The PDK used here is ASAP7 with modified .lib files: the timing, capacitance and power values were changed, while the .lef, .gds and wire RC files are unchanged. All results below are for the modified .lib, and differ from what the original PDK gives.

[src/rtl/tpu_result_uart_tx.sv]
// tpu_result_uart_tx
//   Captures TPU result bytes into a small FIFO and sends each one over a
//   UART TX line as an ASCII line: two uppercase hex digits, CR, LF (8N1).
//
// Parameters
//   CLK_HZ      input clock frequency in Hz
//   BAUD        UART bit rate; one bit lasts CLK_HZ/BAUD cycles
//   FIFO_DEPTH  result queue depth (power of 2, >= 2)
//
// Ports
//   clk          system clock, rising edge
//   rst          synchronous active-high reset
//   result_i     TPU result byte, sampled when capture_i=1
//   capture_i    one-cycle strobe pushing result_i into the FIFO
//   tx_o         registered UART output, idle high
//   busy_o       high while a 4-character line is on the wire
//   fifo_full_o  FIFO holds FIFO_DEPTH entries
//   drop_o       one-cycle pulse after a capture lost to a full FIFO
module tpu_result_uart_tx #(
  parameter int CLK_HZ     = 100_000_000,
  parameter int BAUD       = 115200,
  parameter int FIFO_DEPTH = 4
) (
  input  logic       clk,
  input  logic       rst,
  input  logic [7:0] result_i,
  input  logic       capture_i,
  output logic       tx_o,
  output logic       busy_o,
  output logic       fifo_full_o,
  output logic       drop_o
);

  localparam int BIT_CLKS = CLK_HZ / BAUD;
  localparam int CW       = (BIT_CLKS > 1) ? $clog2(BIT_CLKS) : 1;
  localparam int AW       = $clog2(FIFO_DEPTH);
  localparam logic [CW-1:0] RELOAD = CW'(BIT_CLKS - 1);
  localparam logic [AW:0]   FULL_CNT = (AW+1)'(FIFO_DEPTH);

  typedef enum logic [1:0] {IDLE, START, DATA, STOP} state_t;

  function automatic logic [7:0] hex_ascii(input logic [3:0] n);
    // 'A' - 10 = 0x37
    return (n <= 4'd9) ? (8'h30 + {4'h0, n}) : (8'h37 + {4'h0, n});
  endfunction

  // FIFO storage and control
  logic [7:0]    mem [FIFO_DEPTH];
  logic [AW-1:0] wr_q, rd_q;
  logic [AW:0]   count_q;
  logic          full, empty, pop, push_ok;
  logic          drop_q;

  // Transmitter state
  state_t        state_q, state_d;
  logic [CW-1:0] cnt_q, cnt_d;
  logic [2:0]    bit_q, bit_d;
  logic [1:0]    chr_q, chr_d;
  logic [7:0]    line_q;
  logic [7:0]    cur_char;
  logic          tx_q, tx_d;
  logic          busy_q;

  assign full    = (count_q == FULL_CNT);
  assign empty   = (count_q == '0);
  // A pop in the same cycle frees the slot, so a push into a full FIFO survives.
  assign push_ok = capture_i && (!full || pop);

  always_ff @(posedge clk) begin
    if (rst) begin
      wr_q    <= '0;
      rd_q    <= '0;
      count_q <= '0;
      drop_q  <= 1'b0;
    end else begin
      if (push_ok) wr_q <= wr_q + 1'b1;
      if (pop)     rd_q <= rd_q + 1'b1;
      case ({push_ok, pop})
        2'b10:   count_q <= count_q + 1'b1;
        2'b01:   count_q <= count_q - 1'b1;
        default: count_q <= count_q;
      endcase
      drop_q <= capture_i && full && !pop;
    end
  end

  // Storage is data-only; occupancy is tracked by the counters above.
  always_ff @(posedge clk) begin
    if (push_ok) mem[wr_q] <= result_i;
  end

  always_ff @(posedge clk) begin
    if (pop) line_q <= mem[rd_q];
  end

  always_comb begin
    case (chr_q)
      2'd0:    cur_char = hex_ascii(line_q[7:4]);
      2'd1:    cur_char = hex_ascii(line_q[3:0]);
      2'd2:    cur_char = 8'h0D;
      default: cur_char = 8'h0A;
    endcase
  end

  always_comb begin
    state_d = state_q;
    cnt_d   = cnt_q - 1'b1;
    bit_d   = bit_q;
    chr_d   = chr_q;
    pop     = 1'b0;
    tx_d    = 1'b1;
    case (state_q)
      IDLE: begin
        cnt_d = RELOAD;
        if (!empty) begin
          pop     = 1'b1;
          chr_d   = 2'd0;
          state_d = START;
        end
      end
      START: begin
        tx_d = 1'b0;
        if (cnt_q == '0) begin
          cnt_d   = RELOAD;
          bit_d   = 3'd0;
          state_d = DATA;
        end
      end
      DATA: begin
        tx_d = cur_char[bit_q];
        if (cnt_q == '0) begin
          cnt_d = RELOAD;
          bit_d = bit_q + 1'b1;
          if (bit_q == 3'd7) state_d = STOP;
        end
      end
      STOP: begin
        tx_d = 1'b1;
        if (cnt_q == '0) begin
          cnt_d = RELOAD;
          if (chr_q != 2'd3) begin
            chr_d   = chr_q + 1'b1;
            state_d = START;
          end else begin
            state_d = IDLE;
          end
        end
      end
      default: state_d = IDLE;
    endcase
  end

  // tx/busy are registered from the current state, so they trail the FSM by one cycle.
  always_ff @(posedge clk) begin
    if (rst) begin
      state_q <= IDLE;
      cnt_q   <= RELOAD;
      bit_q   <= 3'd0;
      chr_q   <= 2'd0;
      tx_q    <= 1'b1;
      busy_q  <= 1'b0;
    end else begin
      state_q <= state_d;
      cnt_q   <= cnt_d;
      bit_q   <= bit_d;
      chr_q   <= chr_d;
      tx_q    <= tx_d;
      busy_q  <= (state_q != IDLE);
    end
  end

  assign tx_o        = tx_q;
  assign busy_o      = busy_q;
  assign fifo_full_o = full;
  assign drop_o      = drop_q;

endmodule

[config.mk]
export PLATFORM = asap7
export DESIGN_NAME = tpu_result_uart_tx
export DESIGN_NICKNAME = d
export VERILOG_FILES = /design/src/rtl/tpu_result_uart_tx.sv
export SDC_FILE = /design/constraint.sdc
export NUM_CORES = 1
export LEC_CHECK = 0
export ABC_AREA = 0
export BUFFER_PORTS_ARGS = -buffer_cell BUFx2_ASAP7_75t_R
export CORE_MARGIN = 1
export CORE_UTILIZATION = 40
export CORNER = WC
export DETAILED_ROUTE_END_ITERATION = 8
export GPL_ROUTABILITY_DRIVEN = 0
export PLACE_DENSITY = 0.7
export SLEW_MARGIN = 10
export SYNTH_ARGS = -nofsm -noshare
export SYNTH_HDL_FRONTEND = slang
export SYNTH_SLANG_ARGS = --single-unit
export WC_NLDM_LIB_FILES = /design/modified/asap7sc7p5t_AO_RVT_SS_nldm_211120.lib /design/modified/asap7sc7p5t_INVBUF_RVT_SS_nldm_220122.lib /design/modified/asap7sc7p5t_OA_RVT_SS_nldm_211120.lib /design/modified/asap7sc7p5t_SIMPLE_RVT_SS_nldm_211120.lib /design/modified/asap7sc7p5t_SEQ_RVT_SS_nldm_220123.lib
[constraint.sdc]
# times in ps, capacitances in fF
create_clock -name clk -period 1530 [get_ports clk]
set_clock_uncertainty 5 [all_clocks]
set_input_delay 229.5 -clock clk [delete_from_list [all_inputs] [get_ports clk]]
set_output_delay 229.5 -clock clk [all_outputs]
set_load 0.5 [all_outputs]
[asap7_excerpts/config.mk]
# Excerpt of asap7/config.mk
# A value set with ?= is a default, which the design's own settings replace.
export DONT_USE_CELLS          = *x1p*_ASAP7* *xp*_ASAP7*
export DONT_USE_CELLS          += SDF* ICG*
export PLACE_DENSITY ?= 0.60
export MIN_ROUTING_LAYER       ?= M2
export MIN_CLK_ROUTING_LAYER   ?= M4
export MAX_ROUTING_LAYER       ?= M7
[asap7_excerpts/tech.lef]
# Excerpt of asap7/lef/asap7_tech_1x_201209.lef
LAYER M2
  TYPE ROUTING ;
  DIRECTION HORIZONTAL ;
  WIDTH 0.018 ;
  PITCH 0.045 0.036 ;
END M2
LAYER M3
  TYPE ROUTING ;
  DIRECTION VERTICAL ;
  PITCH 0.036 ;
  WIDTH 0.018 ;
END M3
LAYER M4
  TYPE ROUTING ;
  DIRECTION HORIZONTAL ;
  PITCH 0.048 ;
  WIDTH 0.024 ;
END M4
LAYER M5
  TYPE ROUTING ;
  DIRECTION VERTICAL ;
  PITCH 0.048 ;
  WIDTH 0.024 ;
END M5
LAYER M6
  TYPE ROUTING ;
  DIRECTION HORIZONTAL ;
  PITCH 0.064 ;
  WIDTH 0.032 ;
END M6
LAYER M7
  TYPE ROUTING ;
  DIRECTION VERTICAL ;
  PITCH 0.064 ;
  WIDTH 0.032 ;
  TYPE ROUTING ;
  DIRECTION VERTICAL ;
END M7
# Excerpt of asap7/lef/asap7sc7p5t_28_R_1x_220121a.lef
SITE asap7sc7p5t
  CLASS CORE ;
  SIZE 0.054 BY 0.270 ;
END asap7sc7p5t
[asap7_excerpts/setRC.tcl]
# Excerpt of asap7/setRC.tcl
# Resistance in kohm and capacitance in fF, per um of wire. Final timing uses extracted values instead.
set_layer_rc -layer M2 -resistance 4.62311E-02 -capacitance 1.84542E-01
set_layer_rc -layer M3 -resistance 3.63251E-02 -capacitance 1.53955E-01
set_layer_rc -layer M4 -resistance 2.03083E-02 -capacitance 1.89434E-01
set_layer_rc -layer M5 -resistance 1.93005E-02 -capacitance 1.71593E-01
set_layer_rc -layer M6 -resistance 1.18619E-02 -capacitance 1.76146E-01
set_layer_rc -layer M7 -resistance 1.25311E-02 -capacitance 1.47030E-01
set_wire_rc -signal -resistance 3.23151E-02 -capacitance 1.73323E-01
set_wire_rc -clock -resistance 5.13971E-02 -capacitance 1.44549E-01
[asap7_excerpts/modified/cells.lib]
/* modified .lib: these are not the original PDK's values */
/* An excerpt, not the whole library; the values are the modified ones that the flow read. It holds,
   for a selection of cell families, the type with the most instances after synthesis (run 1). It
   also covers part of the worst setup path after synthesis (run 1). Delay tables are given for some
   arcs of that path, cut to the rows and columns near its slews and loads. Where several tables fit
   an arc's edges, the slowest sets its delay; tables that set no delay on this path are left out.
   Further tables are examples, with their first few index points only. All files have the units and
   conditions of the first. Other cells, attributes and tables are omitted. */
/* /design/modified/asap7sc7p5t_AO_RVT_SS_nldm_211120.lib (modified) */
library (asap7sc7p5t_AO_RVT_SS_nldm_211120) {
  delay_model : table_lookup;
  capacitive_load_unit (1,ff);
  leakage_power_unit : "1pW";
  time_unit : "1ps";
  voltage_unit : "1V";
  input_threshold_pct_fall : 50;
  input_threshold_pct_rise : 50;
  nom_voltage : 0.63;
  output_threshold_pct_fall : 50;
  output_threshold_pct_rise : 50;
  slew_lower_threshold_pct_fall : 10;
  slew_lower_threshold_pct_rise : 10;
  slew_upper_threshold_pct_fall : 90;
  slew_upper_threshold_pct_rise : 90;
  lu_table_template (delay_template_7x7_x1) {
    variable_1 : input_net_transition;
    variable_2 : total_output_net_capacitance;
  }
  power_lut_template (power_template_7x7_x1) {
    variable_1 : input_transition_time;
    variable_2 : total_output_net_capacitance;
  }
  cell (AO21x1_ASAP7_75t_R) {
    area : 0.08748;
    leakage_power () {
      value : 3079.45;
    }
    pin (Y) {
      direction : output;
      function : "(A1 * A2) + (B)";
      max_capacitance : 46.08;
      internal_power () {
        related_pin : "B";
        when : "(!A1 * !A2)";
        rise_power (power_template_7x7_x1) {
          index_1 ("5, 10");
          index_2 ("0.72, 1.44, 2.88");
          values ( \
            "0.132108, 0.136442, 0.139754", \
            "0.128281, 0.132783, 0.136408" \
          );
        }
      }
    }
    pin (A1) {
      direction : input;
      capacitance : 0.581392;
    }
    pin (A2) {
      direction : input;
      capacitance : 0.596925;
    }
    pin (B) {
      direction : input;
      capacitance : 0.597929;
    }
  }
  cell (AOI21x1_ASAP7_75t_R) {
    area : 0.11664;
    pin (Y) {
      direction : output;
      function : "(!A1 * !B) + (!A2 * !B)";
      max_capacitance : 23.04;
      timing () {
        related_pin : "B";
        timing_sense : negative_unate;
        timing_type : combinational;
        when : "(A1 * !A2)";
        cell_rise (delay_template_7x7_x1) {
          index_1 ("40, 80, 160");
          index_2 ("2.88, 5.76, 11.52");
          values ( \
            "56.8941, 83.3761, 135.626", \
            "73.209, 101.826, 154.027", \
            "94.1636, 132.289, 189.944" \
          );
        }
      }
    }
    pin (A1) {
      direction : input;
      capacitance : 1.16328;
    }
    pin (A2) {
      direction : input;
      capacitance : 1.00045;
    }
    pin (B) {
      direction : input;
      capacitance : 1.20498;
    }
  }
}
/* /design/modified/asap7sc7p5t_INVBUF_RVT_SS_nldm_220122.lib (modified) */
library (asap7sc7p5t_INVBUF_RVT_SS_nldm_211120) {
  lu_table_template (delay_template_7x7_x1) {
    variable_1 : input_net_transition;
    variable_2 : total_output_net_capacitance;
  }
  cell (BUFx2_ASAP7_75t_R) {
    area : 0.0729;
    leakage_power () {
      value : 2338.52;
    }
    pin (Y) {
      direction : output;
      function : "A";
      max_capacitance : 92.16;
    }
    pin (A) {
      direction : input;
      capacitance : 0.63819;
    }
  }
  cell (BUFx6f_ASAP7_75t_R) {
    area : 0.1458;
    pin (Y) {
      direction : output;
      function : "A";
      max_capacitance : 184.32;
      timing () {
        related_pin : "A";
        timing_sense : positive_unate;
        timing_type : combinational;
        cell_rise (delay_template_7x7_x1) {
          index_1 ("20, 40");
          index_2 ("2.88, 5.76, 11.52");
          values ( \
            "32.6129, 37.3081, 45.6376", \
            "40.8491, 45.5145, 53.964" \
          );
        }
      }
    }
    pin (A) {
      direction : input;
      capacitance : 1.41024;
    }
  }
  cell (INVx1_ASAP7_75t_R) {
    area : 0.04374;
    leakage_power () {
      value : 1294.1;
    }
    pin (Y) {
      direction : output;
      function : "!A";
      max_capacitance : 46.08;
      timing () {
        related_pin : "A";
        timing_sense : negative_unate;
        timing_type : combinational;
        cell_fall (delay_template_7x7_x1) {
          index_1 ("5, 10");
          index_2 ("0.72, 1.44, 2.88");
          values ( \
            "13.5283, 19.4383, 31.0787", \
            "16.7643, 22.5032, 34.254" \
          );
        }
      }
    }
    pin (A) {
      direction : input;
      capacitance : 0.64243;
    }
  }
}
/* /design/modified/asap7sc7p5t_OA_RVT_SS_nldm_211120.lib (modified) */
library (asap7sc7p5t_OA_RVT_SS_nldm_211120) {
  lu_table_template (delay_template_7x7_x1) {
    variable_1 : input_net_transition;
    variable_2 : total_output_net_capacitance;
  }
  cell (OA21x2_ASAP7_75t_R) {
    area : 0.10206;
    leakage_power () {
      value : 6039.55;
    }
    pin (Y) {
      direction : output;
      function : "(A1 * B) + (A2 * B)";
      max_capacitance : 92.16;
      timing () {
        related_pin : "A1";
        timing_sense : positive_unate;
        timing_type : combinational;
        cell_rise (delay_template_7x7_x1) {
          index_1 ("5, 10");
          index_2 ("1.44, 2.88, 5.76");
          values ( \
            "34.4249, 41.0394, 52.5843", \
            "36.1704, 42.794, 54.3427" \
          );
        }
      }
    }
    pin (A1) {
      direction : input;
      capacitance : 0.507875;
    }
    pin (A2) {
      direction : input;
      capacitance : 0.537495;
    }
    pin (B) {
      direction : input;
      capacitance : 0.526292;
    }
  }
}
/* /design/modified/asap7sc7p5t_SIMPLE_RVT_SS_nldm_211120.lib (modified) */
library (asap7sc7p5t_SIMPLE_RVT_SS_nldm_211120) {
  lu_table_template (delay_template_7x7_x1) {
    variable_1 : input_net_transition;
    variable_2 : total_output_net_capacitance;
  }
  power_lut_template (power_template_7x7_x1) {
    variable_1 : input_transition_time;
    variable_2 : total_output_net_capacitance;
  }
  cell (AND2x2_ASAP7_75t_R) {
    area : 0.08748;
    leakage_power () {
      value : 3568.37;
    }
    pin (Y) {
      direction : output;
      function : "(A * B)";
      max_capacitance : 92.16;
    }
    pin (A) {
      direction : input;
      capacitance : 0.478821;
    }
    pin (B) {
      direction : input;
      capacitance : 0.524715;
    }
  }
  cell (AND3x1_ASAP7_75t_R) {
    area : 0.08748;
    pin (Y) {
      direction : output;
      function : "(A * B * C)";
      max_capacitance : 46.08;
      timing () {
        related_pin : "C";
        timing_sense : positive_unate;
        timing_type : combinational;
        cell_rise (delay_template_7x7_x1) {
          index_1 ("80, 160");
          index_2 ("0.72, 1.44, 2.88");
          values ( \
            "70.5384, 79.5648, 95.2031", \
            "84.437, 93.8858, 109.828" \
          );
        }
      }
    }
    pin (A) {
      direction : input;
      capacitance : 0.587075;
    }
    pin (B) {
      direction : input;
      capacitance : 0.546912;
    }
    pin (C) {
      direction : input;
      capacitance : 0.546067;
    }
  }
  cell (NAND2x1_ASAP7_75t_R) {
    area : 0.08748;
    leakage_power () {
      value : 1336.07;
    }
    pin (Y) {
      direction : output;
      function : "(!A) + (!B)";
      max_capacitance : 46.08;
      timing () {
        related_pin : "A";
        timing_sense : negative_unate;
        timing_type : combinational;
        cell_rise (delay_template_7x7_x1) {
          index_1 ("5, 10, 20");
          index_2 ("0.72, 1.44, 2.88");
          values ( \
            "28.6828, 37.7777, 55.5843", \
            "31.8334, 41.0064, 58.8869", \
            "38.6122, 47.7295, 65.6106" \
          );
        }
      }
    }
    pin (A) {
      direction : input;
      capacitance : 1.05438;
    }
    pin (B) {
      direction : input;
      capacitance : 1.05387;
    }
  }
  cell (NOR2x1_ASAP7_75t_R) {
    area : 0.08748;
    leakage_power () {
      value : 1650.09;
    }
    pin (Y) {
      direction : output;
      function : "(!A * !B)";
      max_capacitance : 46.08;
      timing () {
        related_pin : "B";
        timing_sense : negative_unate;
        timing_type : combinational;
        cell_fall (delay_template_7x7_x1) {
          index_1 ("20, 40");
          index_2 ("0.72, 1.44");
          values ( \
            "29.3727, 36.6339", \
            "39.1356, 49.0232" \
          );
        }
      }
      internal_power () {
        related_pin : "B";
        rise_power (power_template_7x7_x1) {
          index_1 ("5, 10, 20");
          index_2 ("0.72, 1.44");
          values ( \
            "0.175482, 0.178036", \
            "0.170777, 0.17384", \
            "0.166981, 0.169473" \
          );
        }
      }
    }
    pin (A) {
      direction : input;
      capacitance : 0.968411;
    }
    pin (B) {
      direction : input;
      capacitance : 0.984324;
    }
  }
  cell (OR3x1_ASAP7_75t_R) {
    area : 0.08748;
    leakage_power () {
      value : 2066.99;
    }
    pin (Y) {
      direction : output;
      function : "(A) + (B) + (C)";
      max_capacitance : 46.08;
      timing () {
        related_pin : "A";
        timing_sense : positive_unate;
        timing_type : combinational;
        cell_rise (delay_template_7x7_x1) {
          index_1 ("5, 10, 20");
          index_2 ("0.72, 1.44, 2.88");
          values ( \
            "25.026, 31.366, 43.5148", \
            "27.2948, 33.666, 45.8719", \
            "31.8193, 38.1567, 50.2239" \
          );
        }
      }
    }
    pin (A) {
      direction : input;
      capacitance : 0.571146;
    }
    pin (B) {
      direction : input;
      capacitance : 0.531339;
    }
    pin (C) {
      direction : input;
      capacitance : 0.531881;
    }
  }
  cell (XNOR2x2_ASAP7_75t_R) {
    area : 0.16038;
    leakage_power () {
      value : 6297.52;
    }
    pin (Y) {
      direction : output;
      function : "(A * B) + (!A * !B)";
      max_capacitance : 92.16;
      timing () {
        related_pin : "A";
        timing_sense : positive_unate;
        timing_type : combinational;
        when : "B";
        cell_rise (delay_template_7x7_x1) {
          index_1 ("5, 10");
          index_2 ("1.44, 2.88, 5.76");
          values ( \
            "47.3721, 56.1146, 71.2202", \
            "49.3381, 58.0837, 73.1907" \
          );
        }
      }
    }
    pin (A) {
      direction : input;
      capacitance : 0.938279;
    }
    pin (B) {
      direction : input;
      capacitance : 0.893143;
    }
  }
}
/* /design/modified/asap7sc7p5t_SEQ_RVT_SS_nldm_220123.lib (modified) */
library (asap7sc7p5t_SEQ_RVT_SS_nldm_220123) {
  lu_table_template (delay_template_7x7) {
    variable_1 : input_net_transition;
    variable_2 : total_output_net_capacitance;
  }
  power_lut_template (passive_power_template_7x1) {
    variable_1 : input_transition_time;
  }
  cell (DFFHQNx1_ASAP7_75t_R) {
    area : 0.2916;
    leakage_power () {
      value : 4974.22;
    }
    pin (QN) {
      direction : output;
      function : "IQN";
      max_capacitance : 46.08;
      timing () {
        related_pin : "CLK";
        timing_sense : non_unate;
        timing_type : rising_edge;
        cell_rise (delay_template_7x7) {
          index_1 ("5, 10, 20");
          index_2 ("0.72, 1.44");
          values ( \
            "86.8058, 96.4337", \
            "89.0826, 98.704", \
            "93.7197, 103.335" \
          );
        }
      }
    }
    pin (CLK) {
      direction : input;
      capacitance : 0.634226;
      internal_power () {
        when : "(!D * !QN)";
        fall_power (passive_power_template_7x1) {
          index_1 ("5, 10, 20");
          values ( \
            "0.424224, 0.422247, 0.418396" \
          );
        }
      }
    }
    pin (D) {
      direction : input;
      capacitance : 0.745111;
    }
    ff (IQN,IQNN) {
      clocked_on : "CLK";
      next_state : "!D";
    }
  }
}
Results with the modified .lib:
# ---- Cells and area after synthesis (run 1), for the excerpt's cell types
# lib_cell count area_um2
set synth_cells_by_type {}
lappend synth_cells_by_type {DFFHQNx1 67 19.537}
lappend synth_cells_by_type {AO21x1 46 4.024}
lappend synth_cells_by_type {NOR2x1 37 3.237}
lappend synth_cells_by_type {AND2x2 29 2.537}
lappend synth_cells_by_type {INVx1 27 1.181}
lappend synth_cells_by_type {AND3x1 19 1.662}
lappend synth_cells_by_type {NAND2x1 17 1.487}
lappend synth_cells_by_type {OR3x1 17 1.487}
lappend synth_cells_by_type {AOI21x1 16 1.866}
lappend synth_cells_by_type {OA21x2 10 1.021}
lappend synth_cells_by_type {BUFx2 9 0.656}
lappend synth_cells_by_type {BUFx6f 6 0.875}
lappend synth_cells_by_type {XNOR2x2 5 0.802}
lappend synth_cells_by_type {{other types (23)} 63 7.625}
lappend synth_cells_by_type {total 368 47.997}

# ---- Cell delays on the worst setup path before layout (run 1)
# No wires, ideal clock.
dict set report synth_launch {
  path_kind {input-to-reg}
  port_arrival_ps 229.5
}
# lib_cell pins edges input_slew_ps load_fF cell_delay_ps out_arrival_ps
set synth_arcs {}
lappend synth_arcs {INVx1 {A to Y} {rise to fall} 0.0 2.74 26.8 256.3}
lappend synth_arcs {AOI21x1 {B to Y} {fall to rise} 49.3 4.67 77.5 333.8}
lappend synth_arcs {AND3x1 {C to Y} {rise to rise} 124.8 0.74 78.6 412.4}
lappend synth_arcs {BUFx5 {A to Y} {rise to rise} 33.9 7.32 57.7 470.0}
lappend synth_arcs {BUFx6f {A to Y} {rise to rise} 37.6 6.75 46.0 516.0}
lappend synth_arcs {NOR2x1 {B to Y} {rise to fall} 28.4 0.60 32.1 548.1}
lappend synth_arcs {AO21x2 {B to Y} {fall to fall} 48.3 0.74 65.9 614.0}
dict set report synth_capture {
  arrival_ps 614.0
  t_required_ps 1511.3
  path_slack_ps 897.3
}

Results with the modified .lib:
==> flow_summary.toml, run 1 <==
[finish]
drive_gt1_frac = 0.279
utilization = 0.436
fillerInstances = 583
regArea_um2 = 19.5
layout_commonest_cell = "DFFHQNx1"
area_delta_synth_final_pct = 7.05
finalNetCount = 390
n_antenna_cell = 0
multi_input_area_um2 = 25.2
final_cell_mix = "67 x DFFHQNx1, 46 x AO21x1, 37 x NOR2x1"

[pwr]
seqPwrFrac = 0.425
power_mw = 0.155
internal_power_mw = 0.106
power_density_nw_per_um2 = 3020
pwr-share-clk = 0.220
p_leak_nw = 981
peakVddDrop_v = 0.00103
p_switching_mw = 0.0487
swShare = 0.313
p_comb_frac = 0.355

[worst_setup_path]
cp-end-kind = "flop"
worstPathRequired_ps = 1648
r2r_start = "cnt_q[0]"
crit_arrival_ps = 864
timing.critical_path.from = "cnt_q[0]"
path_class = "reg -> reg"
setup.worst_path.start_class = "flop"
critPathMaxFanout = 10
cpMaxStageDelayCell = "AND3x1"
path_cells = "AND4x2 > AND3x1 > NOR2x2 > AO21x1 > OR4x1 > AND3x2"
crit_path_max_incr_delay_ps = 161

[placed_design]
dp_worst_setup_slack_ps = 792
numPortBuffers = 14
dp_hpwl_um = 560

[synthesis]
yosysSeqAreaShare = 0.407
synthCells = 368
synth_top_area_cell = "DFFHQNx1"
synth.area.top_cells = "DFFHQNx1 41%, AO21x1 8.4%, NOR2x1 6.7%"
synth_cell_type_count = 36
yosys_warnings = 1
synth_top_area_share = 0.407
syn_area_um2 = 48.0
synth-seq-cells = 67
synth_nets = 379
syn_area_per_cell_um2 = 0.130

[detailed_routing]
first_pass_iters = 4
m2_length_um = 330
route.m4.wl_um = 46
num_vias = 3033
m3_wirelength_um = 366
detail-route-antenna-nets = 0
routedWlPerCell_um = 1.64
drt_iter0_drc = 47
avgViaCountPerCell = 6.55
drcViolationCount = 0
drt_wl_total_um = 760

[hold_path]
hp-class = "in -> reg"
min_from = "capture_i"

[floorplanning]
io-pin-count = 15
core_um2 = 118
dieArea_um2 = 168
die_h_um = 13.0
fp.dieW_um = 13.0
rows = 40
initial_core_util = 0.407

[sta]
finalWorstSetupSlack_ps = 784
fmax_mhz = 1340
finalSetupTns_ps = 0
fin_crit_sh = 0.488
setup-violations-final = 0
tightest_slew_ps = 238
hold_violations = 0
maxSlewViolCount = 0
layout_min_cycle_time_ps = 746
rsz0062_at_grt = "false"
maxSlewHeadroom = 0.255
whs_ps = 130

[global_route]
grt_max_degree = 19
grt_overflow = 0
grt_pass1_vias = 2859
track_usage = 0.0598
grt_pass1_wl_um = 1300

[clock_tree]
root_buffer = "BUFx4"
cts_tree = "done"
worstSkewPairLatency_ps = 128
numCtsBuffers = 9
cts.sinks = 67
cts_setup_buffers = 0
ctsHoldBuffers = 0
cts_resized = 0
cts_max_level = 3
cts.clk_slew.worst_paths_ps = 51
clock_path_buffers = 2

[flow_run]
drv_cap = 0

[outcome]
status = "completed"
[per-layer routing]
metal,part of all wire,track usage,up-vias
M7,0,0,-
M6,0,0,0
M5,0.021,0.0180,0
M4,0.061,0.0256,15
M3,0.48,0.114,98
M2,0.43,0.137,1651
M1,-,-,1269
[final cells by class]
class                   instances  share of cell area
repair buffers                 19              0.0270
clock inverters                 5              0.0128
well taps                      80              0.0454
multi-input cells             254               0.491
flip-flops and latches         67               0.380
clock buffers                  10              0.0193
inverters                      28              0.0244
[per-stage QoR]
step / cell area [um2] / instances
floorplan: 48.0 / 368
global placement: 49.7 / 448
CTS: 51.4 / 463
detailed placement: 49.7 / 448
finish: 51.4 / 463
global route: 51.4 / 463
[critical path, delay by kind of cell (launching register included)]
family / cells / cell delay (ps)
compound gates: 1 / 84
flops: 1 / 144
simple gates: 5 / 510
[flip-flops by register name, indices dropped and copies added, names as in the netlist, 2 cells and up]
signal,flops
count_q,3
chr_q,2
mem,32
rd_q,2
bit_q,3
cnt_q,10
state_q,2
wr_q,2
line_q,8
[logic make-up after synthesis]
family / Yosys count / synth area share
buf+inv: 47 / 0.0674
simple gates: 144 / 0.275
compound gates: 100 / 0.217
flops: 67 / 0.407
xor+xnor: 10 / 0.0337
[power by group through the flow]
stage / clock network (mW) / logic, mW / registers, mW
6_report: 0.0342 / 0.0552 / 0.0660
3_3_place_gp: 0 / 0.0547 / 0.0676
3_5_place_dp: 0 / 0.0551 / 0.0678
2_1_floorplan: 0 / 0.0528 / 0.0660
5_1_grt: 0.0362 / 0.0576 / 0.0669
4_1_cts: 0.0347 / 0.0553 / 0.0661
[cell usage after synthesis, drive strengths merged]
master and number:
DFFHQN 67, AO21 53, NOR2 39, AND2 29, INV 28, AND3 21
BUF 19, NAND2 19, OR3 17, AOI21 16, AND4 10, OA21 10
OAI21 7, XNOR2 6, AO221 5, OR2 4, OR4 4, XOR2 4
OA211 3, AO32 2, AO22 1, AO33 1, AOI211 1, NOR3 1
OA31 1
[final timing paths]
path	end	cells past startpoint	slack, ps
setup / recovery	bit_q[2]	6	784
hold / removal	drop_o	2	130
setup reg to reg	bit_q[2]	6	784
hold reg to reg	cnt_q[7]	2	138
No activity file was read; power rests on OpenSTA's default activity.
==> run 2, diff against run 1 <==
--- a/config.mk
+++ b/config.mk
@@ -5,14 +5,14 @@
 export SDC_FILE = /design/constraint.sdc
 export NUM_CORES = 1
 export LEC_CHECK = 0
-export ABC_AREA = 0
+export ABC_AREA = 1
 export BUFFER_PORTS_ARGS = -buffer_cell BUFx2_ASAP7_75t_R
 export CORE_MARGIN = 1
 export CORE_UTILIZATION = 40
 export CORNER = WC
 export DETAILED_ROUTE_END_ITERATION = 8
 export GPL_ROUTABILITY_DRIVEN = 0
-export PLACE_DENSITY = 0.7
+export PLACE_DENSITY = 0.72
 export SLEW_MARGIN = 10
 export SYNTH_ARGS = -nofsm -noshare
 export SYNTH_HDL_FRONTEND = slang
==> constraint.sdc (replaced) <==
# times in ps, capacitances in fF
create_clock -name clk -period 660 [get_ports clk]
set_clock_uncertainty 5 [all_clocks]
set_input_delay 99 -clock clk [delete_from_list [all_inputs] [get_ports clk]]
set_output_delay 99 -clock clk [all_outputs]
set_load 0.5 [all_outputs]
Results with the modified .lib:
==> run 2 against run 1 <==
Compared with the run above:
- global-route usage shrank 0.38 points
- core utilization grew 2.0 points
- worst hold slack lost 120 ps
- final cell count grew 17%
- count of clock-buffer cells in the layout shrank 1
- critical path type unchanged
- setup slack lost 760 ps
- area after synthesis grew 5.0%
==> flow_summary.toml, run 2 <==
[worst_setup_path]
path_class = "reg -> reg"
worst-path-buf-inv = 3
crit_arrival_ps = 758
cpMaxStageDelayCell = "DFFHQNx1"
worstPathRequired_ps = 781
crit_path_max_incr_delay_ps = 143
cp-end-kind = "flop"
cp_top_family = "simple AND/OR/NAND/NOR gates"
crit_top_cell = "OAI21x1"
setup.worst_path.start_class = "flop"
path_cells = "NAND2x2 > OR4x2 > OR4x2 > INVx4 > OAI21x1 > OAI21x1 > INVx2 > OAI21x1 > INVx2"
critPathMaxFanout = 5

[detailed_routing]
routedWlPerCell_um = 1.39
m2_length_um = 314
route.m4.wl_um = 43
first_pass_iters = 2
drcViolationCount = 0
drt_wl_total_um = 753
m3_wirelength_um = 376
avgViaCountPerCell = 5.99
top_layer_used = "M5"
num_vias = 3240
detail-route-antenna-nets = 0
drt_iter0_drc = 54

[pwr]
power_density_nw_per_um2 = 8360
p_leak_nw = 1110
peakVddDrop_v = 0.00416

[floorplanning]
initial_core_util = 0.407
io-pin-count = 15
rows = 41
die_h_um = 13.2
core_um2 = 124
dieArea_um2 = 175
fp.dieW_um = 13.2

[finish]
utilization = 0.456
n_antenna_cell = 0
final_cell_mix = "69 x INVx1, 66 x DFFHQNx1, 51 x AO21x1"
top_regs = "mem x32, cnt_q x10, line_q x8"
layout_commonest_cell = "INVx1"
drive_gt1_frac = 0.301
largest_reg_flops = 32
instances_no_fill = 541
finalNetCount = 466
largest-register = "mem"
area_delta_synth_final_pct = 12.0

[sta]
hold_violations = 0
fin_crit_sh = 0.964
layout_min_cycle_time_ps = 636
finalSetupTns_ps = 0
maxSlewViolCount = 0
tightest_slew_ps = 250
setup-violations-final = 0
maxSlewHeadroom = 0.219
fmax_mhz = 1570

[synthesis]
synthCells = 414
synth_flop_cell = "DFFHQNx1"
synth_top_area_cell = "DFFHQNx1"
syn_area_per_cell_um2 = 0.122
synth_top_area_share = 0.388
synth.most_common_cell = "INVx1"
synth_cell_type_count = 28
synth_nets = 425
synth-seq-cells = 67
async_reset_ff_frac = 0
synth.area.top_cells = "DFFHQNx1 39%, AO21x1 8.9%, NOR2x1 8.5%"
synthTopCellsByCount = "70 x INVx1, 67 x DFFHQNx1, 51 x AO21x1"
yosysSeqAreaShare = 0.388
syn_area_um2 = 50.4
yosys_warnings = 1

[global_route]
track_usage = 0.0560
grt_max_degree = 28
grt_pass1_vias = 3105
grt_pass1_wl_um = 1310
grt_overflow = 0

[placed_design]
numPortBuffers = 14
place_inst = 508
dp_hpwl_um = 564

[outcome]
status = "completed"

[clock_tree]
clock_path_buffers = 2
cts.sinks = 67
cts_max_level = 3
root_buffer = "BUFx4"
cts.clk_slew.worst_paths_ps = 53
worstSkewPairLatency_ps = 129
cts_tree = "done"
numCtsBuffers = 9

[hold_path]
hp-class = "in -> reg"

[flow_run]
drv_cap = 0
run 2: report_power, final:
group	switching (mW)	leakage, nW	internal (mW)
Combinational	0.0944	754	0.124
Sequential	0.0274	317	0.143
Clock	0.0472	36.1	0.0351
run 2: cells by family (layout without fill, tap and decap cells):
family / count (synthesis) / count (layout) / share of synthesized area
AND/OR/NAND/NOR: 116 / 116 / 0.211
AO/OA/AOI/OAI: 137 / 137 / 0.281
XOR/XNOR: 1 / 1 / 0.00318
buffers and inverters: 93 / 138 / 0.117
flip-flops: 67 / 67 / 0.388
run 2: worst paths after layout:
kind	startpoint	end	slack (ps)	depth (start not counted)
setup reg to reg	cnt_q[0]	chr_q[0]	24	9
hold reg to reg	cnt_q[9]	cnt_q[9]	112	1
setup / recovery	cnt_q[0]	chr_q[0]	24	9
hold / removal	capture_i	drop_o	11	2
run 2: cell type report:
type / count / area, um2
clock buffers: 9 / 0.919
repair buffers: 46 / 3.60
multi-input cells: 254 / 25.2
flip-flops and latches: 67 / 19.6
fillers: 599 / 67.3
clock inverters: 6 / 1.22
inverters: 77 / 3.56
well taps: 82 / 2.39
run 2: what timing repair did:
item | in CTS | in global routing
pin swaps | 0 | 6
resized for setup | 1 | 14
setup buffers | 0 | 10
hold endpoints to repair | 8 | 8
setup endpoints to repair | 2 | 38
hold buffers | 4 | 4
run 2: routing by layer:
layer	GRT usage	vias to the layer above
M3	0.113	94
M6	0	0
M5	0.0193	0
M1	-	1416
M4	0.0227	15
M7	0	-
M2	0.120	1715
run 2: stage by stage:
stage	instance area, um2	power [mW]	hold slack, ps	setup slack [ps]
after global routing	56.5	0.490	2.61	-3.77
final	56.5	0.472	10.8	23.8
after CTS	55.0	0.462	1.00	1.45
after global placement	52.5	0.380	113	14.1
after detailed placement	52.5	0.382	113	6.82
after floorplan	50.4	0.364	86.4	9.78
==> run 3, diff against run 2 <==
--- a/config.mk
+++ b/config.mk
@@ -5,13 +5,12 @@
 export SDC_FILE = /design/constraint.sdc
 export NUM_CORES = 1
 export LEC_CHECK = 0
-export ABC_AREA = 1
 export BUFFER_PORTS_ARGS = -buffer_cell BUFx2_ASAP7_75t_R
 export CORE_MARGIN = 1
 export CORE_UTILIZATION = 40
 export CORNER = WC
 export DETAILED_ROUTE_END_ITERATION = 8
-export GPL_ROUTABILITY_DRIVEN = 0
+export GPL_ROUTABILITY_DRIVEN = 1
 export PLACE_DENSITY = 0.72
 export SLEW_MARGIN = 10
 export SYNTH_ARGS = -nofsm -noshare
Results with the modified .lib:
==> run 3 against run 2 <==
Compared with the run above:
- die area fell by 4.1%
- total power fell by 24%
- worst hold slack got worse by 3.3 ps
- sequential power fell by 12%
- setup slack improved by 6.5 ps
- critical endpoint is now mem[1][6]
- largest power group is now registers
- highest routed layer unchanged
==> flow_summary.toml, run 3 (synthesis gave the netlist of run 1 again) <==
[sta]
fin_crit_sh = 0.954
tightest_slew_ps = 255
fmax_mhz = 1590
rsz0062_at_grt = "false"
finalSetupTns_ps = 0
hold_violations = 0
maxSlewHeadroom = 0.203
maxSlewViolCount = 0
layout_min_cycle_time_ps = 630
setup-violations-final = 0

[worst_setup_path]
r2r_start = "count_q[2]"
r2r_slack_ps = 30
worstPathRequired_ps = 776
crit_arrival_ps = 746
crit_path_end = "mem[1][6]"
cp-end-kind = "flop"
critPathMaxFanout = 17
setup.worst_path.start_class = "flop"
path_class = "reg -> reg"
reg2regPathDepth = 7
timing.critical_path.from = "count_q[2]"
worstReg2RegEnd = "mem[1][6]"

[pwr]
p_leak_nw = 1000
power_mw = 0.358
power_density_nw_per_um2 = 6900
peakVddDrop_v = 0.00204

[placed_design]
dp_hpwl_um = 542
numPortBuffers = 14
place_congestion = 0.531
place_area_um2 = 50.5

[clock_tree]
cts.sinks = 67
cts.clk_slew.worst_paths_ps = 48
numCtsBuffers = 9
root_buffer = "BUFx4"
cts_tree = "done"
cts_max_level = 3
clock_path_buffers = 2
worstSkewPairLatency_ps = 125

[floorplanning]
core_um2 = 118
initial_core_util = 0.407
io-pin-count = 15
die_h_um = 13.0
dieArea_um2 = 168
fp.dieW_um = 13.0
rows = 40

[detailed_routing]
avgViaCountPerCell = 6.42
drt_wl_total_um = 740
drcViolationCount = 0
drt_iter0_drc = 89
first_pass_iters = 4
routedWlPerCell_um = 1.56
detail-route-antenna-nets = 0
num_vias = 3045

[finish]
finalNetCount = 401
largest_reg_flops = 32
layout_commonest_cell = "DFFHQNx1"
area_delta_synth_final_pct = 8.20
drive_gt1_frac = 0.299
n_antenna_cell = 0
top_regs = "mem x32, cnt_q x10, line_q x8"
largest-register = "mem"
final_cell_mix = "67 x DFFHQNx1, 46 x AO21x1, 37 x NOR2x1"
fin_area_um2 = 51.9

[outcome]
status = "completed"

[global_route]
grt_pass1_wl_um = 1270
grt_overflow = 0
track_usage = 0.0589
grt_pass1_vias = 2835
grt_max_degree = 18

[hold_path]
min_path_cells = 2
hp-class = "in -> reg"

[flow_run]
drv_cap = 0
-- run 3: changes by cell type in the layout (fill, tap and decap cells not counted), moves of 9 or more --
cell     previous run  this run
INVx1              69        26
OA21x2             36        10
AND2x2             10        29
BUFx2              41        28
OAI21x1            20         7
NOR2x1             48        37
AND4x1              0         9
-- run 3: worst min-delay path by stage --
stage / slack [ps] / start / endpoint
floorplan: 86 / rst / bit_q[1]
global placement: 140 / cnt_q[7] / cnt_q[7]
detailed placement: 139 / cnt_q[7] / cnt_q[7]
CTS: 6 / rst / bit_q[1]
global route: 0.3 / rst / bit_q[1]
finish: 7 / rst / bit_q[1]
-- run 3: timing repair --
action                    CTS  global route
resized for setup           0             0
hold endpoints to repair    1             0
hold buffers                1             0
setup buffers               0             0
-- run 3: area by class of cell --
type / instances / area [um2]
fillers: 599 / 65.9
inverters: 28 / 1.25
multi-input cells: 254 / 25.2
clock inverters: 4 / 0.277
well taps: 80 / 2.33
flip-flops and latches: 67 / 19.5
clock buffers: 11 / 1.06
repair buffers: 30 / 2.25
-- run 3: power breakdown --
group / switching, mW / total (mW) / internal (mW)
clock: 0.0406 / 0.0760 / 0.0354
combinational: 0.0465 / 0.132 / 0.0844
sequential: 0.0226 / 0.151 / 0.128
-- run 3: worst max-delay path, cell delays in order (launching register included) --
cell and delay (ps):
DFFHQNx1 153, INVx2 35, AND3x2 62, AOI21x1 76, AND3x1 81, BUFx3 77
NOR2x1 60, AO21x2 69
-- run 3: layer usage --
| layer | GRT usage | vias to the layer above | wire [um] |
|---|---|---|---|
| M1 | - | 1291 | - |
| M2 | 0.130 | 1645 | 307 |
| M3 | 0.114 | 94 | 369 |
| M4 | 0.0237 | 15 | 44 |
| M5 | 0.0213 | 0 | 19 |
| M6 | 0 | 0 | 0 |
| M7 | 0 | - | 0 |
-- run 3: per-stage QoR --
step	std cells	utilization	worst slack [ps]	hold slack (ps)
2_1_floorplan	368	-	36.1	86.4
3_3_place_gp	458	0.429	44.7	140
3_5_place_dp	458	0.429	38.2	139
4_1_cts	474	0.441	32.4	5.69
5_1_grt	474	0.441	6.56	0.327
6_report	474	0.441	30.3	7.45
